### src/rtl/lsu_bus_initiator.sv
// Single-outstanding load/store initiator: checks alignment and range, drives a req/ack memory
// bus with an ack timeout, and returns a one-cycle registered response pulse.
module lsu_bus_initiator #(
    parameter int unsigned ADDR_LIMIT     = 1024,
    parameter int unsigned TIMEOUT_CYCLES = 255
) (
    input  logic        clk,
    input  logic        rst,
    input  logic        core_valid,
    output logic        core_ready,
    input  logic        core_write,
    input  logic [31:0] core_addr,
    input  logic [31:0] core_wdata,
    output logic        rsp_valid,
    output logic [31:0] rsp_rdata,
    output logic        rsp_err,
    output logic        bus_req,
    output logic        bus_we,
    output logic [31:0] bus_addr,
    output logic [31:0] bus_wdata,
    input  logic        bus_ack,
    input  logic [31:0] bus_rdata
);

    localparam int unsigned CntW = $clog2(TIMEOUT_CYCLES + 1);
    // The edge that would take the counter to TIMEOUT_CYCLES is the abort edge.
    localparam logic [CntW-1:0] CntLast = CntW'(TIMEOUT_CYCLES - 1);

    typedef enum logic [1:0] {StInit, StIdle, StBus, StResp} state_e;

    state_e          state;
    logic [CntW-1:0] cnt;
    logic            addr_bad;

    always_comb begin
        addr_bad = (core_addr[1:0] != 2'b00) || (core_addr >= ADDR_LIMIT);
    end

    always_ff @(posedge clk or negedge rst) begin
        if (!rst) begin
            state      <= StInit;
            cnt        <= '0;
            core_ready <= 1'b0;
            rsp_valid  <= 1'b0;
            rsp_rdata  <= '0;
            rsp_err    <= 1'b0;
            bus_req    <= 1'b0;
            bus_we     <= 1'b0;
            bus_addr   <= '0;
            bus_wdata  <= '0;
        end else begin
            case (state)
                StInit: begin
                    state      <= StIdle;
                    core_ready <= 1'b1;
                end
                StIdle: begin
                    if (core_valid) begin
                        core_ready <= 1'b0;
                        if (addr_bad) begin
                            state     <= StResp;
                            rsp_valid <= 1'b1;
                            rsp_err   <= 1'b1;
                            rsp_rdata <= '0;
                        end else begin
                            state     <= StBus;
                            cnt       <= '0;
                            bus_req   <= 1'b1;
                            bus_we    <= core_write;
                            bus_addr  <= {core_addr[31:2], 2'b00};
                            bus_wdata <= core_wdata;
                        end
                    end
                end
                StBus: begin
                    // Ack takes priority over a timeout on the same edge.
                    if (bus_ack) begin
                        state     <= StResp;
                        bus_req   <= 1'b0;
                        bus_we    <= 1'b0;
                        rsp_valid <= 1'b1;
                        rsp_err   <= 1'b0;
                        rsp_rdata <= bus_we ? 32'd0 : bus_rdata;
                    end else if (cnt == CntLast) begin
                        state     <= StResp;
                        bus_req   <= 1'b0;
                        bus_we    <= 1'b0;
                        rsp_valid <= 1'b1;
                        rsp_err   <= 1'b1;
                        rsp_rdata <= '0;
                    end else begin
                        cnt <= cnt + CntW'(1);
                    end
                end
                StResp: begin
                    state      <= StIdle;
                    rsp_valid  <= 1'b0;
                    core_ready <= 1'b1;
                end
                default: begin
                    state <= StInit;
                end
            endcase
        end
    end

endmodule

### config.mk
export PLATFORM = ihp-sg13g2
export DESIGN_NAME = lsu_bus_initiator
export DESIGN_NICKNAME = d
export VERILOG_FILES = /design/src/rtl/lsu_bus_initiator.sv
export SDC_FILE = /design/constraint.sdc
export NUM_CORES = 1
export LEC_CHECK = 0
export BUFFER_PORTS_ARGS = -buffer_cell sg13g2_buf_2
export CAP_MARGIN = 15
export CORE_ASPECT_RATIO = 1.1
export CORE_UTILIZATION = 40
export DETAILED_ROUTE_END_ITERATION = 8
export GPL_TIMING_DRIVEN = 1
export PLACE_DENSITY_LB_ADDON = 0.25
export SKIP_CTS_REPAIR_TIMING = 1
export SLEW_MARGIN = 10
export SYNTH_ARGS = -nofsm -noshare
export SYNTH_HDL_FRONTEND = slang
export SYNTH_SLANG_ARGS = --single-unit
### constraint.sdc
create_clock -name clk -period 1.65 [get_ports clk]
set_clock_uncertainty 0.15 [all_clocks]
set_input_delay 0.2475 -clock clk [delete_from_list [all_inputs] [get_ports clk]]
set_output_delay 0.2475 -clock clk [all_outputs]
set_load 0.01 [all_outputs]
### ihp-sg13g2_excerpts/config.mk
# From ihp-sg13g2/config.mk (excerpt)
# The design's config.mk overrides what is set with ?=.
export DONT_USE_CELLS += \
sg13g2_lgcp_1 \
sg13g2_sighold \
sg13g2_slgcp_1 \
sg13g2_dfrbp_2
export CORE_MARGIN ?= 17.5
export PLACE_DENSITY ?= 0.65
export MIN_ROUTING_LAYER    ?= Metal2
export MAX_ROUTING_LAYER    ?= Metal5
### ihp-sg13g2_excerpts/tech.lef
# From ihp-sg13g2/lef/sg13g2_tech.lef (excerpt)
LAYER Metal1
  TYPE ROUTING ;
  DIRECTION HORIZONTAL ;
  PITCH 0.42 ;
  WIDTH 0.16 ;
END Metal1
LAYER Metal2
  TYPE ROUTING ;
  DIRECTION VERTICAL ;
  PITCH 0.48 ;
  WIDTH 0.20 ;
END Metal2
LAYER Metal3
  TYPE ROUTING ;
  DIRECTION HORIZONTAL ;
  PITCH 0.42 ;
  WIDTH 0.20 ;
END Metal3
LAYER Metal4
  TYPE ROUTING ;
  DIRECTION VERTICAL ;
  PITCH 0.48 ;
  WIDTH 0.20 ;
END Metal4
LAYER Metal5
  TYPE ROUTING ;
  DIRECTION HORIZONTAL ;
  PITCH 0.42 ;
  WIDTH 0.20 ;
END Metal5
# From ihp-sg13g2/lef/sg13g2_stdcell.lef (excerpt)
SITE CoreSite
  CLASS CORE ;
  SIZE 0.48 BY 3.78 ;
END CoreSite
### ihp-sg13g2_excerpts/setRC.tcl
# From ihp-sg13g2/setRC.tcl (excerpt)
# kohm/um and pF/um, for estimates until the routed wires are extracted.
set_layer_rc -layer Metal2 -resistance 2.53519E-03 -capacitance 1.69121E-04
set_layer_rc -layer Metal3 -resistance 1.54329E-03 -capacitance 1.82832E-04
set_layer_rc -layer Metal4 -resistance 6.31424E-04 -capacitance 1.66454E-04
set_layer_rc -layer Metal5 -resistance 6.84051E-04 -capacitance 8.57431E-05
set_wire_rc -signal -resistance 2.07259E-03 -capacitance 1.73072E-04
set_wire_rc -clock -resistance 2.48603E-03 -capacitance 1.44812E-04
### ihp-sg13g2_excerpts/cells.lib
/* Parts of the Liberty data used for synthesis and timing (excerpt, values as in the source).
   Cells: for some kinds of gate, the type with the most instances after synthesis (run 1). Some
   cells of the worst setup path after layout (run 1) are included. Delay tables are given for some
   arcs of that path, cut to the rows and columns near its slews and loads. Of an arc's conditions,
   only those that set its delay on the path are kept. Other cells, attributes and tables are
   omitted. */
/* ihp-sg13g2/lib/sg13g2_stdcell_typ_1p20V_25C.lib */
library (sg13g2_stdcell_typ_1p20V_25C) {
  delay_model : table_lookup;
  capacitive_load_unit (1,pf);
  leakage_power_unit : "1pW";
  time_unit : "1ns";
  voltage_unit : "1V";
  input_threshold_pct_fall : 50;
  input_threshold_pct_rise : 50;
  nom_temperature : 25;
  nom_voltage : 1.2;
  output_threshold_pct_fall : 50;
  output_threshold_pct_rise : 50;
  slew_lower_threshold_pct_fall : 20;
  slew_lower_threshold_pct_rise : 20;
  slew_upper_threshold_pct_fall : 80;
  slew_upper_threshold_pct_rise : 80;
  operating_conditions (sg13g2_stdcell_typ_1p20V_25C) {
    process : 1;
    temperature : 25;
    voltage : 1.2;
  }
  lu_table_template (TIMING_DELAY_7x7ds1) {
    variable_1 : input_net_transition;
    variable_2 : total_output_net_capacitance;
  }
  cell (sg13g2_a21o_1) {
    area : 12.7008;
    cell_leakage_power : 158.296;
    pin (X) {
      direction : "output";
      function : "((A1*A2)+B1)";
    }
    pin (A1) {
      direction : "input";
      capacitance : 0.00271758;
    }
    pin (A2) {
      direction : "input";
      capacitance : 0.00280734;
    }
    pin (B1) {
      direction : "input";
      capacitance : 0.00263163;
    }
  }
  cell (sg13g2_and2_1) {
    area : 9.072;
    cell_leakage_power : 137.61;
    pin (X) {
      direction : "output";
      function : "(A*B)";
    }
    pin (A) {
      direction : "input";
      capacitance : 0.00254256;
    }
    pin (B) {
      direction : "input";
      capacitance : 0.00253612;
    }
  }
  cell (sg13g2_buf_1) {
    area : 7.2576;
    pin (X) {
      direction : "output";
      function : "A";
      timing () {
        related_pin : "A";
        timing_sense : positive_unate;
        timing_type : combinational;
        cell_rise (TIMING_DELAY_7x7ds1) {
          index_1 ("0.0186, 0.0966");
          index_2 ("0.0234, 0.039");
          values ( \
            "0.115315, 0.158891", \
            "0.149228, 0.192875" \
          );
        }
      }
    }
    pin (A) {
      direction : "input";
      capacitance : 0.00226339;
    }
  }
  cell (sg13g2_buf_4) {
    area : 14.5152;
    pin (X) {
      direction : "output";
      function : "A";
      timing () {
        related_pin : "A";
        timing_sense : positive_unate;
        timing_type : combinational;
        cell_rise (TIMING_DELAY_7x7ds1) {
          index_1 ("0.174, 0.3294");
          index_2 ("0.001, 0.0936");
          values ( \
            "0.142069, 0.221334", \
            "0.186016, 0.270647" \
          );
        }
      }
    }
    pin (A) {
      direction : "input";
      capacitance : 0.00370215;
    }
  }
  cell (sg13g2_dfrbpq_1) {
    area : 48.9888;
    cell_leakage_power : 510.516;
    pin (Q) {
      direction : "output";
      function : "IQ";
      timing () {
        related_pin : "CLK";
        timing_sense : non_unate;
        timing_type : rising_edge;
        cell_rise (TIMING_DELAY_7x7ds1) {
          index_1 ("0.0186, 0.0966");
          index_2 ("0.001, 0.0234, 0.039");
          values ( \
            "0.156312, 0.221556, 0.264872", \
            "0.193883, 0.259702, 0.303134" \
          );
        }
      }
    }
    pin (CLK) {
      direction : "input";
      capacitance : 0.00276968;
    }
    pin (D) {
      direction : "input";
      capacitance : 0.00141962;
    }
    pin (RESET_B) {
      direction : "input";
      capacitance : 0.00508666;
    }
    ff (IQ,IQN) {
      clear : "RESET_B'";
      clocked_on : "CLK";
      next_state : "D";
    }
  }
  cell (sg13g2_mux2_1) {
    area : 18.144;
    cell_leakage_power : 246.339;
    pin (X) {
      direction : "output";
      function : "(!S*A0)+(S*A1)";
      timing () {
        related_pin : "S";
        timing_sense : negative_unate;
        timing_type : combinational;
        when : "(A0 * !A1)";
        cell_fall (TIMING_DELAY_7x7ds1) {
          index_1 ("0.0966, 0.174, 0.3294");
          index_2 ("0.001, 0.0234");
          values ( \
            "0.171992, 0.237997", \
            "0.193266, 0.259153", \
            "0.223782, 0.289763" \
          );
        }
      }
    }
    pin (A0) {
      direction : "input";
      capacitance : 0.00278055;
    }
    pin (A1) {
      direction : "input";
      capacitance : 0.00288461;
    }
    pin (S) {
      direction : "input";
      capacitance : 0.00505031;
    }
  }
  cell (sg13g2_nand2_1) {
    area : 7.2576;
    pin (Y) {
      direction : "output";
      function : "!(A*B)";
      timing () {
        related_pin : "B";
        timing_sense : negative_unate;
        timing_type : combinational;
        cell_fall (TIMING_DELAY_7x7ds1) {
          index_1 ("0.0186, 0.0966");
          index_2 ("0.001, 0.0234");
          values ( \
            "0.0350609, 0.128175", \
            "0.0596944, 0.16506" \
          );
        }
      }
    }
    pin (A) {
      direction : "input";
      capacitance : 0.00288593;
    }
    pin (B) {
      direction : "input";
      capacitance : 0.00297812;
    }
  }
  cell (sg13g2_nor3_1) {
    area : 9.072;
    pin (Y) {
      direction : "output";
      function : "!(A+B+C)";
      timing () {
        related_pin : "B";
        timing_sense : negative_unate;
        timing_type : combinational;
        cell_rise (TIMING_DELAY_7x7ds1) {
          index_1 ("0.0186, 0.0966");
          index_2 ("0.001, 0.0234");
          values ( \
            "0.0713288, 0.270165", \
            "0.0964829, 0.298894" \
          );
        }
      }
    }
    pin (A) {
      direction : "input";
      capacitance : 0.00301098;
    }
    pin (B) {
      direction : "input";
      capacitance : 0.00302226;
    }
    pin (C) {
      direction : "input";
      capacitance : 0.00289876;
    }
  }
}
**The excerpt's cells in the synthesized netlist (run 1)**

Cells by type:

| cell type | count | area (µm²) |
|---|---|---|
| dfrbpq_1 | 109 | 5339.8 |
| and2_1 | 54 | 489.9 |
| mux2_1 | 42 | 762.0 |
| a21o_1 | 33 | 419.1 |
| nand2_1 | 9 | 65.3 |
| buf_1 | 8 | 58.1 |
| nor3_1 | 2 | 18.1 |
| buf_4 | 1 | 14.5 |
| types not in the excerpt (23) | 72 | 865.3 |
| all cells | 330 | 8032.2 |

**Cell delays on the worst setup path of the routed design (run 1)**

Loads are pin plus wire capacitance. Wire resistance can move a delay away from a plain table lookup.

- Path type: reg-to-reg
- Launch clock arrival: 0.2899 ns

Arc by arc:

| cell type | timing arc | edges | input wire delay (ns) | input transition (ns) | fanout | load capacitance (pF) | cell delay (ns) |
|---|---|---|---|---|---|---|---|
| dfrbpq_1 | CLK->Q | rise->rise | 0.0000 | 0.0295 | 5 | 0.0202 | 0.2174 |
| nor2b_1 | B_N->Y | rise->rise | 0.0002 | 0.0894 | 2 | 0.0081 | 0.1440 |
| nand2_1 | B->Y | rise->fall | 0.0000 | 0.0893 | 3 | 0.0130 | 0.1132 |
| nor3_1 | B->Y | fall->rise | 0.0002 | 0.0887 | 2 | 0.0122 | 0.1946 |
| buf_4 | A->X | rise->rise | 0.0002 | 0.1892 | 6 | 0.0374 | 0.1774 |
| buf_1 | A->X | rise->rise | 0.0007 | 0.0580 | 6 | 0.0370 | 0.1700 |
| mux2_1 | S->X | rise->fall | 0.0005 | 0.1560 | 1 | 0.0051 | 0.2002 |

- Data arrival time: 1.5088 ns
- Required time: 1.6796 ns
- Setup slack: 0.1708 ns

==> run_results.csv, run 1 <==
group,metric,value,unit
run_status,outcome,"finished with violations",
run_status,violations,"max-fanout violations",
critical_path,critPathTopFamily,"simple AND/OR/NAND/NOR gates",
floorplanning,die_h,184,um
synthesis,synthesis.area,0.00803,sq mm
critical_path,critPathRequiredTime,1.68,ns
critical_path,crit_type,"reg -> reg",
route,drt_iter0_markers,142,
clock_network,clockRootBuffer,"buf_8",
synthesis,yosysTopAreaCell,"dfrbpq_1",
final_layout,multiInputGateArea,0.00230,sq mm
critical_path,cpPeakStageDelay,0.22,ns
sta,hold_viol,0,
final_layout,synthToLayoutAreaGrowth,41.8,%
final_layout,fin_area,0.0114,sq mm
final_layout,seqCellArea,0.00534,sq mm
grt,globalRouteTotalUtil,7.28,%
clock_network,cts_buffers,17,
critical_path,critPathMaxFanout,6,
route,ant_nets,0,
sta,whs,0.0221,ns
final_layout,antenna-diode-count,0,
placed_design,gp_congestion,0.558,
sta,worstMarginPinSlew,0.232,ns
power,powerDensity,527,mW/mm^2
route,drt-total-wl,17.7,mm
clock_network,clk_pin_slew_worst_paths,0.03,ns
grt,grt_pass1_vias,3510,
floorplanning,core_area,0.0193,sq mm
route,via_per_inst,5.34,
power,leakage,0.596,uW
final_layout,layout-drive-gt1-share,38.2,%
synthesis,syn_inst,330,
clock_network,clk_latency,0.30,ns
critical_path,cp_cell_sequence,"nor2b_1 > nand2_1 > nor3_1 > buf_4 > buf_1 > mux2_1",
synthesis,synth_simple_gate_area_share,11.1,%
synthesis,synth_xor_area_share,0.181,%
final_layout,n_fill_cell,951,
floorplanning,pin_count,202,
sta,drv_slew,0,
synthesis,ys_seq_area_share,66.5,%
synthesis,avgSynthCellArea,24.3,sq um
floorplanning,start_util,41.6,%
grt,overflow,0,
critical_path,cpMaxStageDelayCell,"dfrbpq_1",
clock_network,cts_max_path_buffers,2,
critical_path,cp-start-kind,"flip-flop",
sta,relSlewSlack,90.8,%
clock_network,cts.sinks,109,
route,drc_errors,0,
floorplanning,nWellTaps,0,
final_layout,mostFrequentLayoutCells,"buf_2 (208), dfrbpq_1 (109), and2_1 (54)",
placed_design,io_buffers,199,
synthesis,synth_compound_area_share,7.59,%
synthesis,synth_comb_area_leader,"simple AND/OR/NAND/NOR gates",
synthesis,yosysUniqueCellTypes,31,
synthesis,yosys.area.top_type_share,66.5,%
critical_path,crit_buf_inv,2,
grt,grt_max_degree,17,
synthesis,ys_ff_latch,109,
grt,antenna_found_initial,0,
floorplanning,row_count,38,
synthesis,synthMuxAreaShare,9.74,%
floorplanning,dieArea,0.0312,sq mm
route,wl_metal2,10.3,mm
power,peakVddDrop,8.66,mV
route,drt_first_pass_iters,4,
final_layout,final_nets,721,
sta,rsz0062_at_grt,"false",
clock_network,cts_max_level,4,
sta,fin_crit_sh,89.7,%
placed_design,placed_area,0.00991,sq mm
critical_path,cp-end-kind,"flip-flop",
sta,clock.fmax,676,MHz
route,num_vias,3315,
sta,finalSetupViolations,0,
grt,grt_pass1_wl,25.1,mm
flow_run,cap_viol_max_count,0,
final_layout,final_common_cell,"buf_2",
route,routedWlPerCell,28.5,um
sta,finalCriticalPeriod,1.48,ns
worst_hold_path,hp-class,"in -> reg",
synthesis,yosysWarnings,1,
route,dr_wl_metal4,155,um
synthesis,synth_area_leaders,"dfrbpq_1 (66%), mux2_1 (9.5%), and2_1 (6.1%)",
critical_path,crit_arrival,1.51,ns
route,metal3RoutedLength,7.27,mm
floorplanning,die_width,170,um
sta,drv_fanout,1,
clock_network,tritoncts,"done",
placed_design,dp_hpwl,13.8,mm
-- cell families after synthesis --
logic type	count (synthesis)
muxes	43
buffers and inverters	28
and+or+nand+nor	95
other	1
xor gates and xnor gates	1
DFF	109
AOI/OAI and AO/OA	53
-- cell type report --
type | instances | share of cell area [%]
sequential | 109 | 46.9
timing repair buffer | 288 | 25.6
multi-input combinational | 192 | 20.2
clock buffer | 17 | 6.58
inverter | 10 | 0.478
clock inverter | 3 | 0.143
tie | 2 | 0.127
-- cell usage after synthesis --
cell type and n:
nor2_1 5, nand2b_2 1, buf_4 1, nor2b_2 1, nand3b_1 1, buf_1 8, buf_8 5, a21o_1 33
o21ai_1 8, and2_1 54, nand2_1 9, nand2b_1 2, mux2_2 1, or3_1 1, nor4_2 1, dfrbpq_1 109
and3_1 2, nor2b_1 2, buf_16 3, a21oi_1 7, nor4_1 6, inv_1 10, mux2_1 42, tielo 1
a22oi_1 5, or2_2 1, buf_2 1, nand4_1 2, xor2_1 1, nor3_1 2, nand3_1 5
-- through the flow --
step | TNS (ns) | setup WS, ns | power (uW) | instances | utilization [%]
after floorplan | 0 | 0.248 | 3680 | 331 | -
after global placement | -0.690 | -0.0444 | 3790 | 557 | 51.4
after detailed placement | -4.41 | -0.142 | 3800 | 557 | 51.4
after CTS | 0 | 0.0535 | 6000 | 577 | 55.3
after global routing | 0 | 0.0452 | 6190 | 621 | 59.0
final | 0 | 0.171 | 6000 | 621 | 59.0
-- tightest hold or removal path, stage by stage --
cell	delay, ns
buf_2	0.06
nand2b_1	0.07
a22oi_1	0.05
-- per-layer routing --
metal / GRT usage [%] / vias to the layer above / share of wire [%]
Metal5: 0 / - / 0
Metal3: 11.2 / 29 / 41
Metal1: - / 1789 / -
Metal4: 0 / 0 / 0.87
Metal2: 18.7 / 1497 / 58
-- state kept, by name, indices dropped and copies added, names as in the netlist --
| name | flops |
|---|---|
| core_ready | 1 |
| bus_req | 1 |
| rsp_err | 1 |
| cnt | 8 |
| bus_wdata | 32 |
| bus_addr | 30 |
| rsp_rdata | 32 |
| rsp_valid | 1 |
| bus_we | 1 |
| state | 2 |
-- final timing paths --
kind / endpoint / slack [ns] / from / cells past startpoint
worst min register to register: bus_addr[31]$_DFFE_PN0P_ / 0.12 / bus_addr[31]$_DFFE_PN0P_ / 1
max in group asynchronous: rsp_rdata[10]$_DFFE_PN0P_ / 0.76 / rst / 3
worst max-delay path: bus_addr[6]$_DFFE_PN0P_ / 0.17 / state[0]$_DFFE_PN0P_ / 6
worst min-delay path: core_ready$_DFFE_PN0P_ / 0.02 / core_valid / 3
min in group asynchronous: bus_wdata[24]$_DFFE_PN0P_ / 0.16 / rst / 2
worst max register to register: bus_addr[6]$_DFFE_PN0P_ / 0.17 / state[0]$_DFFE_PN0P_ / 6
-- power by group --
group          switching, uW  total (uW)  internal, uW
sequential              12.4        3590          3580
combinational           93.2         234           141
clock                    720        2180          1460
total                    825        6000          5180
No activity file was read; power rests on OpenSTA's default activity.
==> run 2: changes to the inputs <==
==> constraint.sdc (replaced) <==
create_clock -name clk -period 1.65 [get_ports clk]
set_clock_uncertainty 0.15 [all_clocks]
set_input_delay 0.0825 -clock clk [delete_from_list [all_inputs] [get_ports clk]]
set_output_delay 0.0825 -clock clk [all_outputs]
set_load 0.01 [all_outputs]
==> run 2 against run 1 <==
  * The flow still finishes with violations (max-fanout violations)
  * Count of clock-buffer cells in the layout unchanged
  * Via count grew 7.6%
  * Die area did not move
  * Global-route usage up 0.064 points
  * Register-to-register slack hardly changed
  * Total power grew 1.2%
  * Critical endpoint is now rsp_rdata[28]$_DFFE_PN0P_
  * Highest routed layer unchanged
==> run_results.csv, run 2 (synthesized netlist as in run 1, its figures left out) <==
group,metric,value,unit
final_layout,antenna-diode-count,0,
critical_path,cpMaxStageDelayCell,"dfrbpq_1",
final_layout,n_fill_cell,909,
sta,tns,0,ns
sta,finalSetupViolations,0,
clock_network,cts_buffers,17,
critical_path,r2r_slack,0.18,ns
sta,drv_slew,0,
placed_design,io_buffers,199,
route,drt_iter0_markers,129,
sta,relSlewSlack,90.8,%
grt,grt_use_metal3,10.9,%
final_layout,mostFrequentLayoutCells,"buf_2 (212), dfrbpq_1 (109), dlygate4sd3_1 (76)",
placed_design,gp_congestion,0.569,
floorplanning,die_h,184,um
final_layout,multiInputGateArea,0.00230,sq mm
route,drt_first_pass_iters,4,
critical_path,cp-start-kind,"flip-flop",
critical_path,cp-end-kind,"flip-flop",
sta,hold_viol,0,
critical_path,crit_arrival,1.50,ns
power,p_clk_share,36.1,%
final_layout,synthToLayoutAreaGrowth,48.4,%
sta,clock.fmax,678,MHz
power,p_int,5220,uW
final_layout,final_common_cell,"buf_2",
grt,busiest_layer,"Metal2",
power,p_sw,854,uW
run_status,violations,"max-fanout violations",
power,switching_share,14.0,%
final_layout,top_regs,"bus_wdata x32, rsp_rdata x32, bus_addr x30",
clock_network,cts.sinks,109,
power,powerDensity,510,mW/mm^2
critical_path,r2r_end,"rsp_rdata[28]$_DFFE_PN0P_",
clock_network,clk_pin_slew_worst_paths,0.03,ns
critical_path,critPathCapture,"rsp_rdata[28]$_DFFE_PN0P_",
critical_path,crit_buf_inv,2,
sta,drv_fanout,1,
power,leakage,0.577,uW
floorplanning,pin_count,202,
critical_path,critPathTopFamily,"simple AND/OR/NAND/NOR gates",
grt,globalRouteTotalUtil,7.35,%
route,ant_nets,0,
grt,gr-usage-metal2,19.4,%
power,seqPwrFrac,59.1,%
critical_path,timing.critical_path.from,"cnt[4]$_DFFE_PN0P_",
critical_path,r2r_start,"cnt[4]$_DFFE_PN0P_",
final_layout,utilization,61.7,%
clock_network,tritoncts,"done",
run_status,outcome,"finished with violations",
placed_design,dp_hpwl,13.9,mm
floorplanning,nWellTaps,0,
critical_path,critPathMaxFanout,7,
route,num_vias,3566,
route,routedWlPerCell,28.5,um
clock_network,clk_latency,0.30,ns
floorplanning,dieArea,0.0312,sq mm
critical_path,cpPeakStageDelay,0.20,ns
clock_network,cts_max_path_buffers,2,
critical_path,crit_type,"reg -> reg",
floorplanning,core_area,0.0193,sq mm
floorplanning,start_util,41.6,%
grt,overflow,0,
critical_path,cp_num_cells,7,
sta,finalCriticalPeriod,1.47,ns
final_layout,seqCellArea,0.00534,sq mm
floorplanning,row_count,38,
critical_path,cp_cell_sequence,"nand4_1 > nor4_2 > nand2b_2 > nand3b_1 > buf_2 > buf_1 > a21o_1",
critical_path,critPathRequiredTime,1.68,ns
flow_run,cap_viol_max_count,0,
route,via_per_inst,5.43,
final_layout,final_nets,757,
route,drc_errors,0,
power,pwr-share-comb,4.7,%
sta,fin_crit_sh,89.4,%
grt,grt_max_degree,17,
sta,worstMarginPinSlew,0.232,ns
clock_network,clockRootBuffer,"buf_8",
clock_network,cts_max_level,4,
power,peakVddDrop,17.8,mV
grt,grt_pass1_wl,25.6,mm
grt,grt_use_metal4,0,%
sta,rsz0062_at_grt,"false",
grt,antenna_found_initial,0,
worst_hold_path,hp-class,"in -> reg",
grt,grt_pass1_vias,3582,
floorplanning,die_width,170,um
route,drt-total-wl,18.7,mm
critical_path,ff2ff_path_depth,7,
final_layout,layout-drive-gt1-share,35.9,%
run 2: cell types whose count changed in the layout (fill, tap and decap cells not counted), sizes merged:
cell | before | now
buf | 263 | 265
dlygate4sd3 | 42 | 76
run 2: cell type report:
class,count,share of cell area (%)
Sequential cell,109,44.8
Timing Repair Buffer,324,28.9
Clock buffer,17,6.29
Inverter,10,0.457
Multi-Input combinational cell,192,19.3
Clock inverter,3,0.137
Tie cell,2,0.122
run 2: worst min path at each step:
stage,from,end,cells past startpoint
2_1_floorplan,bus_ack,rsp_err$_DFFE_PN0P_,1
3_3_place_gp,core_write,bus_we$_DFFE_PN0P_,3
3_5_place_dp,core_write,bus_we$_DFFE_PN0P_,3
4_1_cts,core_write,bus_we$_DFFE_PN0P_,3
5_1_grt,bus_addr[15]$_DFFE_PN0P_,bus_addr[15]$_DFFE_PN0P_,1
6_report,core_addr[15],bus_we$_DFFE_PN0P_,7
run 2: power by group through the flow:
stage	clock network (uW)	registers (uW)	logic, uW
after CTS	2240	3590	175
after detailed placement	0	3630	173
final	2190	3590	288
after global routing	2330	3590	310
after floorplan	0	3630	53.5
after global placement	0	3630	170
run 2: metal layers:
layer | vias up | part of all wire [%] | wire length [um]
Metal2 | 1650 | 59 | 10900
Metal1 | 1861 | - | -
Metal4 | 0 | 2.1 | 393
Metal5 | - | 0 | 0
Metal3 | 55 | 39 | 7370
run 2: tightest hold or removal path, cell delays in order:
cell	delay, ns
buf_2	0.05
nor4_1	0.03
nand4_1	0.06
nor3_1	0.07
buf_2	0.12
nand2_1	0.05
o21ai_1	0.04
run 2: stage by stage:
stage / std cells / instance area, sq um / setup slack [ns] / total power, uW / hold slack [ns]
floorplan: 331 / 8040 / 0.313 / 3680 / 0.0113
global placement: 561 / 9910 / 0.0652 / 3800 / 0.0987
detailed placement: 561 / 9910 / -0.00804 / 3800 / 0.104
CTS: 581 / 10700 / 0.114 / 6010 / -0.210
global route: 657 / 11900 / 0.0487 / 6230 / 0.130
finish: 657 / 11900 / 0.175 / 6080 / 0.0988
==> run 3: changes to the inputs <==
Settings changed: CTS_BUF_LIST set to sg13g2_buf_16, RECOVER_POWER set to 50.
==> run 3 against run 2 <==
  * The flow still finishes with violations (max-fanout violations)
  * Total power rose by 0.53%
  * Via count grew 0.81%
  * Sequential share of layout area grew 0.71 points
  * Count of clock-buffer cells in the layout did not move
  * Fmax up 0.56%
  * Final cell count unchanged
  * Global-route usage about the same
  * Sequential power is essentially flat
  * Wire length decreased by 0.27%
  * Die area did not move
  * Largest power group unchanged
==> run_results.csv, run 3 (synthesized netlist as in run 1, its figures left out) <==
group,metric,value,unit
grt,grt_pass1_vias,3582,
final_layout,final_common_cell,"buf_1",
sta,finalSetupViolations,0,
sta,rsz0062_at_grt,"false",
route,dr_wl_metal4,366,um
critical_path,cp-start-kind,"input port",
placed_design,gp_congestion,0.569,
floorplanning,start_util,41.6,%
floorplanning,nWellTaps,0,
critical_path,timing.critical_path.from,"rst",
final_layout,top_regs,"bus_wdata x32, rsp_rdata x32, bus_addr x30",
final_layout,fin_area,0.0117,sq mm
critical_path,crit_type,"in -> async",
critical_path,critPathMaxFanout,8,
sta,clock.fmax,682,MHz
sta,finalCriticalPeriod,1.47,ns
critical_path,r2r_end,"rsp_rdata[28]$_DFFE_PN0P_",
critical_path,ff2ff_path_depth,7,
run_status,outcome,"finished with violations",
clock_network,cts_max_level,4,
grt,globalRouteTotalUtil,7.34,%
route,drt-total-wl,18.7,mm
sta,drv_fanout,1,
critical_path,r2r_slack,0.19,ns
sta,worstMarginPinSlew,0.228,ns
route,drt_first_pass_iters,4,
placed_design,dp_hpwl,13.9,mm
critical_path,critPathRequiredTime,1.53,ns
clock_network,clockRootBuffer,"buf_16",
grt,grt_pass1_wl,25.6,mm
clock_network,clk_pin_slew_worst_paths,0.03,ns
critical_path,critPathCapture,"bus_wdata[27]$_DFFE_PN0P_",
final_layout,utilization,60.8,%
route,via_per_inst,5.47,
final_layout,synthToLayoutAreaGrowth,46.1,%
grt,overflow,0,
flow_run,cap_viol_max_count,0,
route,routedWlPerCell,28.4,um
floorplanning,core_area,0.0193,sq mm
power,peakVddDrop,14.7,mV
clock_network,cts_buffers,17,
power,powerDensity,521,mW/mm^2
sta,relSlewSlack,90.9,%
route,num_vias,3595,
worst_hold_path,hp-class,"reg -> reg",
route,wl_metal2,10.9,mm
floorplanning,row_count,38,
clock_network,clk_latency,0.21,ns
route,ant_nets,0,
route,metal3RoutedLength,7.37,mm
clock_network,cts.sinks,109,
run_status,violations,"max-fanout violations",
final_layout,layout-drive-gt1-share,19.6,%
clock_network,cts_max_path_buffers,2,
floorplanning,die_width,170,um
route,drt_iter0_markers,139,
grt,antenna_found_initial,0,
final_layout,mostFrequentLayoutCells,"buf_1 (141), dfrbpq_1 (109), buf_2 (106)",
route,routed.top_layer,"Metal4",
final_layout,n_fill_cell,969,
sta,hold_viol,0,
clock_network,tritoncts,"done",
placed_design,io_buffers,199,
floorplanning,die_h,184,um
power,total_power,6110,uW
final_layout,antenna-diode-count,0,
final_layout,final_nets,757,
floorplanning,pin_count,202,
critical_path,cp-end-kind,"async pin",
placed_design,placed_area,0.00991,sq mm
route,drc_errors,0,
power,leakage,0.571,uW
grt,grt_max_degree,17,
floorplanning,dieArea,0.0312,sq mm
sta,drv_slew,0,
critical_path,crit_arrival,1.35,ns
critical_path,r2r_start,"cnt[4]$_DFFE_PN0P_",
sta,fin_crit_sh,88.9,%
-- run 3: cell count changes in the layout (fill, tap and decap cells not counted) --
cell,change
buf_8,-2
buf_16,+1
buf_2,-106
buf_1,+107
-- run 3: per-layer routing --
metal | GRT usage, % | vias up
Metal5 | 0 | -
Metal3 | 10.9 | 50
Metal4 | 0 | 0
Metal1 | - | 1864
Metal2 | 19.4 | 1681
-- run 3: stage by stage --
step / std cells / TNS, ns / setup WS, ns / hold slack [ns]
finish: 657 / 0 / 0.184 / 0.118
global route: 657 / 0 / 0.0479 / 0.128
CTS: 581 / 0 / 0.114 / -0.129
detailed placement: 561 / -0.0337 / -0.00804 / 0.104
global placement: 561 / 0 / 0.0652 / 0.0987
floorplan: 331 / 0 / 0.313 / 0.0113
-- run 3: area by class of cell --
cell class	count	area, sq um	area share (%)
Clock buffer	17	771	6.57
Clock inverter	3	16.3	0.139
Inverter	10	54.4	0.464
Multi-Input combinational cell	192	2300	19.6
Sequential cell	109	5340	45.5
Tie cell	2	14.5	0.124
Timing Repair Buffer	324	3240	27.6
-- run 3: critical path, cell delays in order --
cell and delay (ns):
dlygate4sd3_1 0.34, buf_1 0.19, buf_1 0.22, buf_1 0.25, buf_1 0.27
-- run 3: how the worst min path moves through the flow --
stage | start | endpoint | cells past startpoint
floorplan | bus_ack | rsp_err$_DFFE_PN0P_ | 1
global placement | core_write | bus_we$_DFFE_PN0P_ | 3
finish | bus_addr[18]$_DFFE_PN0P_ | bus_addr[18]$_DFFE_PN0P_ | 1
CTS | core_write | bus_we$_DFFE_PN0P_ | 3
global route | bus_addr[15]$_DFFE_PN0P_ | bus_addr[15]$_DFFE_PN0P_ | 1
detailed placement | core_write | bus_we$_DFFE_PN0P_ | 3
-- run 3: power by group --
group / switching, uW / total [uW] / internal [uW]
combinational: 102 / 282 / 180
clock: 738 / 2230 / 1490
sequential: 12.1 / 3600 / 3590
